The PDK used here is ASAP7 with modified .lib files: the timing, capacitance and power values were changed, while the .lef, .gds and wire RC files are unchanged. All results below are for the modified .lib, and differ from what the original PDK gives.

**src/rtl/candle_flicker_driver.sv**
```systemverilog
// candle_flicker_driver: turns each lit candle bit into a flickering PWM LED drive.
// Build macro CANDLE_FADE_EN adds IGNITE/FADE brightness ramps; without it channels snap OFF<->BURN.
//
// state  | meaning
// -------+---------------------------------------------------------------
// OFF    | candle dark, duty held at 0
// IGNITE | ramping duty up by RAMP_STEP per tick (CANDLE_FADE_EN only)
// BURN   | duty = 255 - (random byte & FLICKER_MASK), refreshed every tick
// FADE   | ramping duty down by RAMP_STEP per tick (CANDLE_FADE_EN only)
module candle_flicker_driver #(
    parameter int unsigned UPDATE_DIV   = 390625,
    parameter int unsigned RAMP_STEP    = 8,
    parameter logic [7:0]  FLICKER_MASK = 8'h3F,
    parameter logic [15:0] LFSR_SEED    = 16'hACE1
) (
    input  logic       sys_clk,
    input  logic       rst,
    input  logic [7:0] candle_state,
    output logic [7:0] led,
    output logic [7:0] active_mask
);

    if (UPDATE_DIV < 2 || UPDATE_DIV > 2**24) begin : g_bad_div
        $error("candle_flicker_driver: UPDATE_DIV out of range");
    end
    if (RAMP_STEP < 1 || RAMP_STEP > 255) begin : g_bad_step
        $error("candle_flicker_driver: RAMP_STEP out of range");
    end
    if (LFSR_SEED == 16'h0000) begin : g_bad_seed
        $error("candle_flicker_driver: LFSR_SEED must be nonzero");
    end

`ifdef CANDLE_FADE_EN
    typedef enum logic [1:0] {
        ST_OFF    = 2'd0,
        ST_IGNITE = 2'd1,
        ST_BURN   = 2'd2,
        ST_FADE   = 2'd3
    } ch_state_t;
`else
    typedef enum logic {
        ST_OFF  = 1'b0,
        ST_BURN = 1'b1
    } ch_state_t;
`endif

    localparam logic [23:0] DIV_LAST = 24'(UPDATE_DIV - 1);

    function automatic logic [7:0] rot_low(input logic [15:0] x, input int unsigned k);
        return 8'((x << k) | (x >> (16 - k)));
    endfunction

    logic [7:0]  state_q;
    logic [7:0]  pwm_cnt;
    logic [23:0] div_cnt;
    logic [15:0] lfsr;
    logic [15:0] lfsr_nxt;
    logic        tick;

    ch_state_t   ch_st   [8];
    ch_state_t   ch_st_d [8];
    logic [7:0]  duty    [8];
    logic [7:0]  duty_d  [8];
    logic [7:0]  flick   [8];

    assign tick     = (div_cnt == DIV_LAST);
    assign lfsr_nxt = lfsr[0] ? ({1'b0, lfsr[15:1]} ^ 16'hB400) : {1'b0, lfsr[15:1]};

    // Each channel sees the same LFSR, rotated so neighbours flicker differently.
    for (genvar i = 0; i < 8; i++) begin : g_flick
        assign flick[i] = 8'hFF - (rot_low(lfsr, 2 * i) & FLICKER_MASK);
    end

`ifdef CANDLE_FADE_EN
    localparam logic [7:0] STEP8 = 8'(RAMP_STEP);

    logic [7:0] ramp_up [8];
    logic [7:0] ramp_dn [8];

    for (genvar i = 0; i < 8; i++) begin : g_ramp
        logic [8:0] sum;
        assign sum        = {1'b0, duty[i]} + {1'b0, STEP8};
        assign ramp_up[i] = sum[8] ? 8'hFF : sum[7:0];
        assign ramp_dn[i] = (duty[i] > STEP8) ? (duty[i] - STEP8) : 8'h00;
    end
`endif

    always_comb begin
        for (int i = 0; i < 8; i++) begin
            ch_st_d[i] = ch_st[i];
            duty_d[i]  = duty[i];
            if (tick) begin
`ifdef CANDLE_FADE_EN
                case (ch_st[i])
                    ST_OFF: begin
                        if (state_q[i]) ch_st_d[i] = ST_IGNITE;
                    end
                    ST_IGNITE: begin
                        if (!state_q[i]) begin
                            ch_st_d[i] = ST_FADE;
                        end else begin
                            duty_d[i] = ramp_up[i];
                            if (ramp_up[i] == 8'hFF) ch_st_d[i] = ST_BURN;
                        end
                    end
                    ST_BURN: begin
                        if (!state_q[i]) ch_st_d[i] = ST_FADE;
                        else             duty_d[i]  = flick[i];
                    end
                    ST_FADE: begin
                        if (state_q[i]) begin
                            ch_st_d[i] = ST_IGNITE;
                        end else begin
                            duty_d[i] = ramp_dn[i];
                            if (ramp_dn[i] == 8'h00) ch_st_d[i] = ST_OFF;
                        end
                    end
                    default: begin
                        ch_st_d[i] = ST_OFF;
                        duty_d[i]  = 8'h00;
                    end
                endcase
`else
                case (ch_st[i])
                    ST_OFF: begin
                        if (state_q[i]) begin
                            ch_st_d[i] = ST_BURN;
                            duty_d[i]  = flick[i];
                        end
                    end
                    ST_BURN: begin
                        if (!state_q[i]) begin
                            ch_st_d[i] = ST_OFF;
                            duty_d[i]  = 8'h00;
                        end else begin
                            duty_d[i]  = flick[i];
                        end
                    end
                    default: begin
                        ch_st_d[i] = ST_OFF;
                        duty_d[i]  = 8'h00;
                    end
                endcase
`endif
            end
        end
    end

    always_ff @(posedge sys_clk) begin
        if (rst) begin
            state_q     <= '0;
            pwm_cnt     <= '0;
            div_cnt     <= '0;
            lfsr        <= LFSR_SEED;
            led         <= '0;
            active_mask <= '0;
            for (int i = 0; i < 8; i++) begin
                ch_st[i] <= ST_OFF;
                duty[i]  <= '0;
            end
        end else begin
            state_q <= candle_state;
            pwm_cnt <= pwm_cnt + 8'd1;
            div_cnt <= tick ? 24'd0 : div_cnt + 24'd1;
            if (tick) lfsr <= lfsr_nxt;
            for (int i = 0; i < 8; i++) begin
                ch_st[i]       <= ch_st_d[i];
                duty[i]        <= duty_d[i];
                led[i]         <= (pwm_cnt < duty[i]);
                active_mask[i] <= (ch_st_d[i] != ST_OFF);
            end
        end
    end

endmodule

```
**config.mk**
```make
export PLATFORM = asap7
export DESIGN_NAME = candle_flicker_driver
export DESIGN_NICKNAME = d
export VERILOG_FILES = /design/src/rtl/candle_flicker_driver.sv
export SDC_FILE = /design/constraint.sdc
export NUM_CORES = 1
export LEC_CHECK = 0
export ABC_CLOCK_PERIOD_IN_PS = 780
export BUFFER_PORTS_ARGS = -buffer_cell BUFx2_ASAP7_75t_R
export CORE_MARGIN = 2
export CORE_UTILIZATION = 30
export CORNER = TC
export CTS_BUF_LIST = BUFx8_ASAP7_75t_R BUFx16f_ASAP7_75t_R
export DETAILED_ROUTE_END_ITERATION = 7
export RECOVER_POWER = 100
export SYNTH_ARGS = -nofsm -noshare
export SYNTH_HDL_FRONTEND = slang
export SYNTH_SLANG_ARGS = --single-unit
export TC_NLDM_LIB_FILES = /design/modified/asap7sc7p5t_AO_RVT_TT_nldm_211120.lib /design/modified/asap7sc7p5t_INVBUF_RVT_TT_nldm_220122.lib /design/modified/asap7sc7p5t_OA_RVT_TT_nldm_211120.lib /design/modified/asap7sc7p5t_SIMPLE_RVT_TT_nldm_211120.lib /design/modified/asap7sc7p5t_SEQ_RVT_TT_nldm_220123.lib
```
**constraint.sdc**
```tcl
# times in ps, capacitances in fF
create_clock -name sys_clk -period 780 [get_ports sys_clk]
set_input_delay 156 -clock sys_clk [delete_from_list [all_inputs] [get_ports sys_clk]]
set_output_delay 156 -clock sys_clk [all_outputs]
set_load 0.5 [all_outputs]
```
**asap7_excerpts/config.mk**
```make
# Excerpt of asap7/config.mk
# A value set with ?= is a default, which the design's own settings replace.
export DONT_USE_CELLS          = *x1p*_ASAP7* *xp*_ASAP7*
export DONT_USE_CELLS          += SDF* ICG*
export IO_PLACER_H             ?= M4
export IO_PLACER_V             ?= M5
export MIN_ROUTING_LAYER       ?= M2
export MIN_CLK_ROUTING_LAYER   ?= M4
export MAX_ROUTING_LAYER       ?= M7
```
**asap7_excerpts/tech.lef**
```lef
# Excerpt of asap7/lef/asap7_tech_1x_201209.lef
LAYER M2
  TYPE ROUTING ;
  DIRECTION HORIZONTAL ;
  WIDTH 0.018 ;
  PITCH 0.045 0.036 ;
END M2
LAYER M3
  TYPE ROUTING ;
  DIRECTION VERTICAL ;
  PITCH 0.036 ;
  WIDTH 0.018 ;
END M3
LAYER M4
  TYPE ROUTING ;
  DIRECTION HORIZONTAL ;
  PITCH 0.048 ;
  WIDTH 0.024 ;
END M4
LAYER M5
  TYPE ROUTING ;
  DIRECTION VERTICAL ;
  PITCH 0.048 ;
  WIDTH 0.024 ;
END M5
LAYER M6
  TYPE ROUTING ;
  DIRECTION HORIZONTAL ;
  PITCH 0.064 ;
  WIDTH 0.032 ;
END M6
LAYER M7
  TYPE ROUTING ;
  DIRECTION VERTICAL ;
  PITCH 0.064 ;
  WIDTH 0.032 ;
  TYPE ROUTING ;
  DIRECTION VERTICAL ;
END M7
# Excerpt of asap7/lef/asap7sc7p5t_28_R_1x_220121a.lef
SITE asap7sc7p5t
  CLASS CORE ;
  SIZE 0.054 BY 0.270 ;
END asap7sc7p5t
```
**asap7_excerpts/setRC.tcl**
```tcl
# Excerpt of asap7/setRC.tcl
# kohm/um and fF/um, for estimates until the routed wires are extracted.
set_layer_rc -layer M2 -resistance 4.62311E-02 -capacitance 1.84542E-01
set_layer_rc -layer M3 -resistance 3.63251E-02 -capacitance 1.53955E-01
set_layer_rc -layer M4 -resistance 2.03083E-02 -capacitance 1.89434E-01
set_layer_rc -layer M5 -resistance 1.93005E-02 -capacitance 1.71593E-01
set_layer_rc -layer M6 -resistance 1.18619E-02 -capacitance 1.76146E-01
set_layer_rc -layer M7 -resistance 1.25311E-02 -capacitance 1.47030E-01
set_wire_rc -signal -resistance 3.23151E-02 -capacitance 1.73323E-01
set_wire_rc -clock -resistance 5.13971E-02 -capacitance 1.44549E-01
```
**asap7_excerpts/modified/cells.lib**
```liberty
/* modified .lib: these are not the original PDK's values */
/* An excerpt, not the whole library; the values are the modified ones that the flow read. It holds,
   for a selection of cell families, the type with the most instances after synthesis. Some cells of
   the worst setup path after layout are included. Delay tables are given for some arcs of that
   path, cut to the rows and columns near its slews and loads. Further tables are examples, with
   their first few index points only. Units and nominal conditions, the same in each file, are given
   once. Other cells, attributes and tables are omitted. */
/* /design/modified/asap7sc7p5t_AO_RVT_TT_nldm_211120.lib (modified) */
library (asap7sc7p5t_AO_RVT_TT_nldm_211120) {
  delay_model : table_lookup;
  capacitive_load_unit (1,ff);
  leakage_power_unit : "1pW";
  time_unit : "1ps";
  voltage_unit : "1V";
  input_threshold_pct_fall : 50;
  input_threshold_pct_rise : 50;
  nom_voltage : 0.7;
  output_threshold_pct_fall : 50;
  output_threshold_pct_rise : 50;
  slew_lower_threshold_pct_fall : 10;
  slew_lower_threshold_pct_rise : 10;
  slew_upper_threshold_pct_fall : 90;
  slew_upper_threshold_pct_rise : 90;
  lu_table_template (delay_template_7x7_x1) {
    variable_1 : input_net_transition;
    variable_2 : total_output_net_capacitance;
  }
  power_lut_template (power_template_7x7_x1) {
    variable_1 : input_transition_time;
    variable_2 : total_output_net_capacitance;
  }
  cell (AO221x1_ASAP7_75t_R) {
    area : 0.1458;
    leakage_power () {
      value : 184.551;
    }
    pin (Y) {
      direction : output;
      function : "(A1 * A2) + (B1 * B2) + (C)";
      timing () {
        related_pin : "A1";
        timing_sense : positive_unate;
        timing_type : combinational;
        cell_rise (delay_template_7x7_x1) {
          index_1 ("5, 10");
          index_2 ("0.72, 1.44");
          values ( \
            "21.4235, 24.6073", \
            "22.629, 25.81" \
          );
        }
      }
      internal_power () {
        related_pin : "C";
        when : "(!A1 * !A2 * !B1 * !B2)";
        rise_power (power_template_7x7_x1) {
          index_1 ("5, 10");
          index_2 ("0.72, 1.44, 2.88");
          values ( \
            "0.085161, 0.0885852, 0.0917998", \
            "0.0831149, 0.0863922, 0.089833" \
          );
        }
      }
    }
    pin (A1) {
      direction : input;
      capacitance : 0.604045;
      rise_capacitance : 0.595099;
      fall_capacitance : 0.604045;
    }
    pin (A2) {
      direction : input;
      capacitance : 0.560136;
      rise_capacitance : 0.557302;
      fall_capacitance : 0.560136;
    }
    pin (B1) {
      direction : input;
      capacitance : 0.66283;
      rise_capacitance : 0.662586;
      fall_capacitance : 0.66283;
    }
    pin (B2) {
      direction : input;
      capacitance : 0.620741;
      rise_capacitance : 0.620741;
      fall_capacitance : 0.613638;
    }
    pin (C) {
      direction : input;
      capacitance : 0.616522;
      rise_capacitance : 0.608323;
      fall_capacitance : 0.616522;
    }
  }
}
/* /design/modified/asap7sc7p5t_INVBUF_RVT_TT_nldm_220122.lib (modified) */
library (asap7sc7p5t_INVBUF_RVT_TT_nldm_211120) {
  lu_table_template (delay_template_7x7_x1) {
    variable_1 : input_net_transition;
    variable_2 : total_output_net_capacitance;
  }
  cell (BUFx2_ASAP7_75t_R) {
    area : 0.0729;
    leakage_power () {
      value : 201.91;
    }
    pin (Y) {
      direction : output;
      function : "A";
      timing () {
        related_pin : "A";
        timing_sense : positive_unate;
        timing_type : combinational;
        cell_fall (delay_template_7x7_x1) {
          index_1 ("5, 10, 20");
          index_2 ("23.04, 46.08, 92.16");
          values ( \
            "45.3408, 76.1003, 137.474", \
            "46.7698, 77.5117, 138.905", \
            "49.7382, 80.5382, 141.926" \
          );
        }
      }
    }
    pin (A) {
      direction : input;
      capacitance : 0.55565;
      rise_capacitance : 0.55565;
      fall_capacitance : 0.555599;
    }
  }
  cell (INVx1_ASAP7_75t_R) {
    area : 0.04374;
    leakage_power () {
      value : 43.9966;
    }
    pin (Y) {
      direction : output;
      function : "!A";
      timing () {
        related_pin : "A";
        timing_sense : negative_unate;
        timing_type : combinational;
        cell_rise (delay_template_7x7_x1) {
          index_1 ("5, 10");
          index_2 ("0.72, 1.44");
          values ( \
            "8.15044, 11.6127", \
            "10.2652, 13.7068" \
          );
        }
      }
    }
    pin (A) {
      direction : input;
      capacitance : 0.675722;
      rise_capacitance : 0.675722;
      fall_capacitance : 0.675415;
    }
  }
}
/* /design/modified/asap7sc7p5t_OA_RVT_TT_nldm_211120.lib (modified) */
library (asap7sc7p5t_OA_RVT_TT_nldm_211120) {
  lu_table_template (delay_template_7x7_x1) {
    variable_1 : input_net_transition;
    variable_2 : total_output_net_capacitance;
  }
  cell (OAI21x1_ASAP7_75t_R) {
    area : 0.11664;
    leakage_power () {
      value : 214.33;
    }
    pin (Y) {
      direction : output;
      function : "(!A1 * !A2) + (!B)";
      timing () {
        related_pin : "A1";
        timing_sense : negative_unate;
        timing_type : combinational;
        cell_rise (delay_template_7x7_x1) {
          index_1 ("5, 10, 20");
          index_2 ("0.72, 1.44, 2.88");
          values ( \
            "8.05865, 10.2815, 14.693", \
            "9.24191, 11.4871, 15.9264", \
            "11.6963, 14.0579, 18.5128" \
          );
        }
      }
    }
    pin (A1) {
      direction : input;
      capacitance : 1.1569;
      rise_capacitance : 1.1569;
      fall_capacitance : 1.14093;
    }
    pin (A2) {
      direction : input;
      capacitance : 0.990597;
      rise_capacitance : 0.990597;
      fall_capacitance : 0.990519;
    }
    pin (B) {
      direction : input;
      capacitance : 1.30072;
      rise_capacitance : 1.29849;
      fall_capacitance : 1.30072;
    }
  }
}
/* /design/modified/asap7sc7p5t_SIMPLE_RVT_TT_nldm_211120.lib (modified) */
library (asap7sc7p5t_SIMPLE_RVT_TT_nldm_211120) {
  lu_table_template (delay_template_7x7_x1) {
    variable_1 : input_net_transition;
    variable_2 : total_output_net_capacitance;
  }
  power_lut_template (power_template_7x7_x1) {
    variable_1 : input_transition_time;
    variable_2 : total_output_net_capacitance;
  }
  cell (AND2x2_ASAP7_75t_R) {
    area : 0.08748;
    pin (Y) {
      direction : output;
      function : "(A * B)";
      timing () {
        related_pin : "A";
        timing_sense : positive_unate;
        timing_type : combinational;
        cell_fall (delay_template_7x7_x1) {
          index_1 ("80, 160");
          index_2 ("1.44, 2.88, 5.76");
          values ( \
            "56.713, 61.3539, 68.9014", \
            "75.6331, 80.7697, 88.7787" \
          );
        }
      }
    }
    pin (A) {
      direction : input;
      capacitance : 0.647657;
      rise_capacitance : 0.647657;
      fall_capacitance : 0.629938;
    }
    pin (B) {
      direction : input;
      capacitance : 0.705271;
      rise_capacitance : 0.704874;
      fall_capacitance : 0.705271;
    }
  }
  cell (AND2x4_ASAP7_75t_R) {
    area : 0.1458;
    pin (Y) {
      direction : output;
      function : "(A * B)";
      timing () {
        related_pin : "B";
        timing_sense : positive_unate;
        timing_type : combinational;
        cell_fall (delay_template_7x7_x1) {
          index_1 ("160, 320");
          index_2 ("23.04, 46.08, 92.16");
          values ( \
            "95.6313, 121.295, 172.202", \
            "121.244, 147.038, 197.629" \
          );
        }
      }
    }
    pin (A) {
      direction : input;
      capacitance : 1.37058;
      rise_capacitance : 1.37058;
      fall_capacitance : 1.34019;
    }
    pin (B) {
      direction : input;
      capacitance : 1.3218;
      rise_capacitance : 1.3205;
      fall_capacitance : 1.3218;
    }
  }
  cell (AND3x1_ASAP7_75t_R) {
    area : 0.08748;
    leakage_power () {
      value : 111.844;
    }
    pin (Y) {
      direction : output;
      function : "(A * B * C)";
      internal_power () {
        related_pin : "C";
        rise_power (power_template_7x7_x1) {
          index_1 ("5, 10");
          index_2 ("0.72, 1.44, 2.88");
          values ( \
            "0.0884578, 0.0923165, 0.0964638", \
            "0.085549, 0.0892308, 0.093403" \
          );
        }
      }
    }
    pin (A) {
      direction : input;
      capacitance : 0.790272;
      rise_capacitance : 0.789397;
      fall_capacitance : 0.790272;
    }
    pin (B) {
      direction : input;
      capacitance : 0.74104;
      rise_capacitance : 0.74104;
      fall_capacitance : 0.725075;
    }
    pin (C) {
      direction : input;
      capacitance : 0.740069;
      rise_capacitance : 0.740069;
      fall_capacitance : 0.722631;
    }
  }
  cell (MAJx2_ASAP7_75t_R) {
    area : 0.13122;
    leakage_power () {
      value : 324.458;
    }
    pin (Y) {
      direction : output;
      function : "(A * B) + (A * C) + (B * C)";
      timing () {
        related_pin : "A";
        timing_sense : positive_unate;
        timing_type : combinational;
        cell_rise (delay_template_7x7_x1) {
          index_1 ("5, 10, 20");
          index_2 ("1.44, 2.88");
          values ( \
            "24.2052, 28.5004", \
            "25.8529, 30.1395", \
            "29.4659, 33.7358" \
          );
        }
      }
    }
    pin (A) {
      direction : input;
      capacitance : 0.651404;
      rise_capacitance : 0.651007;
      fall_capacitance : 0.651404;
    }
    pin (B) {
      direction : input;
      capacitance : 1.2292;
      rise_capacitance : 1.21946;
      fall_capacitance : 1.2292;
    }
    pin (C) {
      direction : input;
      capacitance : 1.04532;
      rise_capacitance : 1.04532;
      fall_capacitance : 1.04441;
    }
  }
  cell (NAND2x1_ASAP7_75t_R) {
    area : 0.08748;
    leakage_power () {
      value : 82.112;
    }
    pin (Y) {
      direction : output;
      function : "(!A) + (!B)";
      timing () {
        related_pin : "A";
        timing_sense : negative_unate;
        timing_type : combinational;
        cell_rise (delay_template_7x7_x1) {
          index_1 ("5, 10");
          index_2 ("0.72, 1.44");
          values ( \
            "8.71676, 11.2067", \
            "10.1577, 12.7294" \
          );
        }
      }
    }
    pin (A) {
      direction : input;
      capacitance : 1.12881;
      rise_capacitance : 1.12881;
      fall_capacitance : 1.08753;
    }
    pin (B) {
      direction : input;
      capacitance : 1.12898;
      rise_capacitance : 1.12728;
      fall_capacitance : 1.12898;
    }
  }
  cell (NOR2x1_ASAP7_75t_R) {
    area : 0.08748;
    leakage_power () {
      value : 81.2422;
    }
    pin (Y) {
      direction : output;
      function : "(!A * !B)";
      timing () {
        related_pin : "A";
        timing_sense : negative_unate;
        timing_type : combinational;
        cell_rise (delay_template_7x7_x1) {
          index_1 ("5, 10");
          index_2 ("0.72, 1.44, 2.88");
          values ( \
            "12.06, 15.7057, 22.8878", \
            "14.0138, 17.6883, 24.9077" \
          );
        }
      }
    }
    pin (A) {
      direction : input;
      capacitance : 1.3218;
      rise_capacitance : 1.27214;
      fall_capacitance : 1.3218;
    }
    pin (B) {
      direction : input;
      capacitance : 1.34268;
      rise_capacitance : 1.34268;
      fall_capacitance : 1.33942;
    }
  }
  cell (OR2x2_ASAP7_75t_R) {
    area : 0.08748;
    leakage_power () {
      value : 129.16;
    }
    pin (Y) {
      direction : output;
      function : "(A) + (B)";
    }
    pin (A) {
      direction : input;
      capacitance : 0.50165;
      rise_capacitance : 0.490503;
      fall_capacitance : 0.50165;
    }
    pin (B) {
      direction : input;
      capacitance : 0.515556;
      rise_capacitance : 0.515556;
      fall_capacitance : 0.514363;
    }
  }
  cell (OR3x1_ASAP7_75t_R) {
    area : 0.08748;
    pin (Y) {
      direction : output;
      function : "(A) + (B) + (C)";
      timing () {
        related_pin : "A";
        timing_sense : positive_unate;
        timing_type : combinational;
        cell_fall (delay_template_7x7_x1) {
          index_1 ("40, 80, 160");
          index_2 ("0.72, 1.44");
          values ( \
            "43.9101, 48.4952", \
            "54.1204, 58.8145", \
            "68.8107, 73.8143" \
          );
        }
      }
    }
    pin (A) {
      direction : input;
      capacitance : 0.585594;
      rise_capacitance : 0.585594;
      fall_capacitance : 0.583518;
    }
    pin (B) {
      direction : input;
      capacitance : 0.547531;
      rise_capacitance : 0.536326;
      fall_capacitance : 0.547531;
    }
    pin (C) {
      direction : input;
      capacitance : 0.547815;
      rise_capacitance : 0.535563;
      fall_capacitance : 0.547815;
    }
  }
  cell (OR4x1_ASAP7_75t_R) {
    area : 0.10206;
    pin (Y) {
      direction : output;
      function : "(A) + (B) + (C) + (D)";
      timing () {
        related_pin : "C";
        timing_sense : positive_unate;
        timing_type : combinational;
        cell_fall (delay_template_7x7_x1) {
          index_1 ("10, 20, 40");
          index_2 ("0.72, 1.44, 2.88, 5.76, 11.52, 23.04");
          values ( \
            "46.2776, 51.366, 59.6245, 73.4179, 98.0397, 145.191", \
            "48.8046, 53.912, 62.1481, 75.9546, 100.585, 147.74", \
            "53.6275, 58.7185, 66.9412, 80.7201, 105.394, 152.499" \
          );
        }
      }
    }
    pin (A) {
      direction : input;
      capacitance : 0.590213;
      rise_capacitance : 0.590213;
      fall_capacitance : 0.586573;
    }
    pin (B) {
      direction : input;
      capacitance : 0.546336;
      rise_capacitance : 0.535663;
      fall_capacitance : 0.546336;
    }
    pin (C) {
      direction : input;
      capacitance : 0.542299;
      rise_capacitance : 0.531659;
      fall_capacitance : 0.542299;
    }
    pin (D) {
      direction : input;
      capacitance : 0.56156;
      rise_capacitance : 0.549244;
      fall_capacitance : 0.56156;
    }
  }
  cell (XOR2x2_ASAP7_75t_R) {
    area : 0.16038;
    leakage_power () {
      value : 299.119;
    }
    pin (Y) {
      direction : output;
      function : "(A * !B) + (!A * B)";
      timing () {
        related_pin : "A";
        timing_sense : positive_unate;
        timing_type : combinational;
        when : "!B";
        cell_rise (delay_template_7x7_x1) {
          index_1 ("5, 10, 20");
          index_2 ("1.44, 2.88");
          values ( \
            "22.3974, 26.1959", \
            "23.5703, 27.3662", \
            "25.7451, 29.5233" \
          );
        }
      }
    }
    pin (A) {
      direction : input;
      capacitance : 1.3168;
      rise_capacitance : 1.19998;
      fall_capacitance : 1.3168;
    }
    pin (B) {
      direction : input;
      capacitance : 1.39;
      rise_capacitance : 1.39;
      fall_capacitance : 1.379;
    }
  }
}
/* /design/modified/asap7sc7p5t_SEQ_RVT_TT_nldm_220123.lib (modified) */
library (asap7sc7p5t_SEQ_RVT_TT_nldm_220123) {
  lu_table_template (delay_template_7x7) {
    variable_1 : input_net_transition;
    variable_2 : total_output_net_capacitance;
  }
  power_lut_template (passive_power_template_7x1) {
    variable_1 : input_transition_time;
  }
  cell (DFFHQNx1_ASAP7_75t_R) {
    area : 0.2916;
    leakage_power () {
      value : 222.845;
    }
    pin (QN) {
      direction : output;
      function : "IQN";
      timing () {
        related_pin : "CLK";
        timing_sense : non_unate;
        timing_type : rising_edge;
        cell_fall (delay_template_7x7) {
          index_1 ("10, 20");
          index_2 ("1.44, 2.88, 5.76");
          values ( \
            "37.7039, 43.6918, 52.6391", \
            "40.0604, 46.0471, 54.9966" \
          );
        }
      }
    }
    pin (CLK) {
      direction : input;
      capacitance : 0.541199;
      rise_capacitance : 0.540892;
      fall_capacitance : 0.541199;
      internal_power () {
        when : "(!D * !QN)";
        fall_power (passive_power_template_7x1) {
          index_1 ("5, 10");
          values ( \
            "0.476285, 0.473436" \
          );
        }
      }
    }
    pin (D) {
      direction : input;
      capacitance : 0.637057;
      rise_capacitance : 0.637057;
      fall_capacitance : 0.633505;
    }
    ff (IQN,IQNN) {
      clocked_on : "CLK";
      next_state : "!D";
    }
  }
}
```
Results with the modified .lib:
The excerpt's cells in the synthesized netlist.
Cells by type: DFFHQNx1 (count 128, area of all instances 37.325 sq um); INVx1 (count 82, area of all instances 3.587 sq um); AND3x1 (count 47, area of all instances 4.112 sq um); AO221x1 (count 43, area of all instances 6.269 sq um); NAND2x1 (count 42, area of all instances 3.674 sq um); OR2x2 (count 33, area of all instances 2.887 sq um); BUFx2 (count 32, area of all instances 2.333 sq um); OAI21x1 (count 26, area of all instances 3.033 sq um); OR4x1 (count 25, area of all instances 2.552 sq um); OR3x1 (count 25, area of all instances 2.187 sq um); AND2x2 (count 12, area of all instances 1.050 sq um); XOR2x2 (count 11, area of all instances 1.764 sq um); NOR2x1 (count 10, area of all instances 0.875 sq um); MAJx2 (count 6, area of all instances 0.787 sq um); AND2x4 (count 3, area of all instances 0.437 sq um); other types (21) (count 121, area of all instances 15.848 sq um); all cells (count 646, area of all instances 88.719 sq um).

Worst setup path after layout, arc by arc. With extracted wires. A load is pins plus wire; the timer also models wire resistance, so a delay can differ from the table's value at that load.

Path type: flip-flop to flip-flop. Clock arrival at the launching flip-flop: 63.8 ps.

Arc by arc: DFFHQNx1 (pins CLK to QN, edge in and out rise to fall, input wire delay 0.0 ps, input slew 11.5 ps, fanout 3, load 3.22 fF, arc delay 45.0 ps, arrival at the output 108.8 ps); OR4x1 (pins C to Y, edge in and out fall to fall, input wire delay 0.3 ps, input slew 27.3 ps, fanout 9, load 5.99 fF, arc delay 78.3 ps, arrival at the output 187.4 ps); OR3x1 (pins A to Y, edge in and out fall to fall, input wire delay 0.8 ps, input slew 63.8 ps, fanout 1, load 0.64 fF, arc delay 49.4 ps, arrival at the output 237.5 ps); OR4x1 (pins C to Y, edge in and out fall to fall, input wire delay 0.1 ps, input slew 15.6 ps, fanout 1, load 0.67 fF, arc delay 47.3 ps, arrival at the output 284.9 ps); BUFx2 (pins A to Y, edge in and out fall to fall, input wire delay 0.1 ps, input slew 16.7 ps, fanout 81, load 79.19 fF, arc delay 106.6 ps, arrival at the output 391.5 ps); AND2x4 (pins B to Y, edge in and out fall to fall, input wire delay 25.9 ps, input slew 263.0 ps, fanout 34, load 36.67 fF, arc delay 118.1 ps, arrival at the output 535.5 ps); AND2x2 (pins A to Y, edge in and out fall to fall, input wire delay 20.1 ps, input slew 121.9 ps, fanout 1, load 0.90 fF, arc delay 64.8 ps, arrival at the output 620.4 ps).

Arrival: 620.5 ps. Data required time: 840.2 ps. Slack: 219.7 ps.

Results with the modified .lib:
==> qor.yml <==
p_seq_frac: 0.389
startpoint_type: "register"
grt_pass1_vias: 5167
yosysTopAreaCell: "DFFHQNx1"
async_flop_share: 0
slowest_stage: "AND2x4"
hold_path.class: "reg -> reg"
core_area_um2: 291
synth.area.top_cells: "DFFHQNx1, AO221x1, AND3x1, NAND2x1, INVx1"
final_common_cell: "DFFHQNx1"
setup_violations: 0
ys_types: 36
worstPathCellList: "OR4x1, OR3x1, OR4x1, BUFx2, AND2x4, AND2x2"
maxCapViolations: 0
synth_ff_type: "DFFHQNx1"
final_cell_mix: "DFFHQNx1, INVx1, AND3x1, AO221x1, NAND2x1"
grt_max_degree: 82
overflow: 0
routed-wl-m3_um: 790
row_count: 63
m4WireLength_um: 116
ys_seq_elements: 128
dr.pass1.iters: 4
stdcell_count: 789
cts_buffer_depth: 2
synth-seq-area-share: 0.421
h-tree-depth: 4
vias_per_cell: 7.33
num_vias: 5781
cts_resized: 0
crit_top_cell: "OR4x1"
synth_area_um2: 88.7
io_buffers: 25
postCtsHoldBufs: 0
fmax_mhz: 1780
hold_end: "lfsr[7]"
postRouteWirelength_mm: 1.74
wl_m2_um: 805
drtIter0Drc: 178
grt_pass1_wl_mm: 2.73
whs_ps: 43.9
routed.top_layer: "M5"
clk_latency_ps: 66
finalCritPeriodShare: 0.718
final_util: 0.336
status: "finished, violations left"
dpl.hpwl_mm: 1.20
finalSetupTns_ps: 0
cts.sinks: 128
cts_tree: "done"
die-height_um: 21.2
initial_core_util: 0.305
cp.required_ps: 840
power_frac_comb: 0.032
postRouteAntennaNets: 0
p_leak_nw: 109
rr_endpoint: "div_cnt[14]"
cp_max_fo: 81
nets: 660
net-switching-power_mw: 0.129
synth_area_per_cell_um2: 0.137
fin_crit_ps: 560
fin_ws_ps: 220
gp_congestion: 0.550
rsz0062_at_grt: "false"
p_int_mw: 0.301
worst_slew_pin_slew_ps: 353
fillers: 1311
worstHoldStart: "lfsr[8]"
fin_worst_skew_ps: 7.85
setup.worst_path.end_class: "register"
drive_gt1_frac: 0.235
total_power_mw: 0.430
crit_type: "reg -> reg"
placed_cell_area_um2: 90.8
cts_setup_buffers: 0
die_x_um: 21.2
p_sw_frac: 0.300
grt_usage: 0.0468
crit_family: "simple AND/OR/NAND/NOR gates"
wl_per_cell_um: 2.20
hold_depth: 1
syn_inst: 646
slowest_delay_ps: 118
syn_to_final_growth_pct: 10.3
path_buf_inv: 1
slew_headroom: -0.103
clk_pin_slew_ps: 12
clkPwrFrac: 0.579
synth_top_area_frac: 0.421
cts_inserted_buffers: 17
yosysWarnings: 1
violations: "max-slew violations"
die_area_um2: 449
cts-root-buf: "BUFx8"
design_area_um2: 97.9
ir_worst_vdd_mv: 1.79
reg2reg_slack_ps: 220
dpl.cell_count: 757
route.detailed.drc: 0
ios: 26
diodes: 0
arrival_ps: 620
reg2regPathDepth: 6
synthesis.nets: 656
hold_viol: 0
slew_violations: 107
post-place-ws_ps: 334
worstReg2RegStart: "div_cnt[14]"
p_per_area_nw_per_um2: 4400
==> power groups by stage <==
stage	combinational [mW]	clock [mW]	sequential, mW
floorplan	0.0144	0	0.170
global placement	0.0143	0	0.172
detailed placement	0.0143	0	0.172
CTS	0.0143	0.251	0.168
global route	0.0147	0.258	0.167
finish	0.0139	0.249	0.167
==> worst register-to-register path, delay by kind of cell (launching register included) <==
family / cells / stage delay (ps)
flip-flops: 1 / 45
buffers and inverters: 1 / 107
AND/OR/NAND/NOR: 5 / 405
==> flip-flops by register name (all words and copies together), names as in the netlist <==
register and flops:
active_mask 7, div_cnt 24, ch_st 1, lfsr 16, led 8, state_q 8
duty 56, pwm_cnt 8
==> cells in the mapped netlist (all sizes together), types with 3 or more instances <==
cell type / number
OAI22: 8
AOI22: 14
DFFHQN: 128
OA21: 4
AO22: 17
INV: 82
AOI21: 11
BUF: 43
AND3: 61
AO221: 43
NAND2: 42
AND2: 15
AO21: 14
OR4: 26
OR2: 33
OR3: 25
MAJ: 6
NOR3: 5
NAND3: 5
OAI21: 26
XOR2: 11
OA211: 7
NOR2: 11
OR5: 3
==> cell type report <==
cell class | count | area, um^2 | share of cell area
clock inverters | 15 | 2.61 | 0.0267
flip-flops and latches | 128 | 37.3 | 0.381
repair buffers | 28 | 2.04 | 0.0209
clock buffers | 17 | 5.31 | 0.0542
multi-input cells | 393 | 43.3 | 0.443
well taps | 126 | 3.67 | 0.0375
inverters | 82 | 3.59 | 0.0366
==> per-layer routing <==
layer / up-vias / track usage
M7: - / 0
M6: 0 / 0
M5: 0 / 0.0113
M4: 26 / 0.0139
M3: 271 / 0.0852
M2: 3196 / 0.118
M1: 2288 / -
==> kinds of logic (layout without fill, tap and decap cells) <==
kind of cell | count (synthesis) | count (layout) | share of synthesized area
compound gates | 149 | 149 | 0.218
xor+xnor | 11 | 11 | 0.0199
fa+ha+maj | 6 | 6 | 0.00887
buf+inv | 125 | 142 | 0.0825
flops | 128 | 128 | 0.421
simple gates | 227 | 227 | 0.250
==> worst max path at each step <==
stage                startpoint          end  slack [ps]  cells after the start
floorplan           div_cnt[14]   duty[2][6]         447                      8
global placement            rst  div_cnt[17]         336                      4
detailed placement          rst  div_cnt[16]         334                      4
CTS                 div_cnt[14]  div_cnt[23]         332                      6
global route        div_cnt[14]  div_cnt[14]         211                      6
finish              div_cnt[14]  div_cnt[14]         220                      6
No activity file was read; power rests on OpenSTA's default activity.
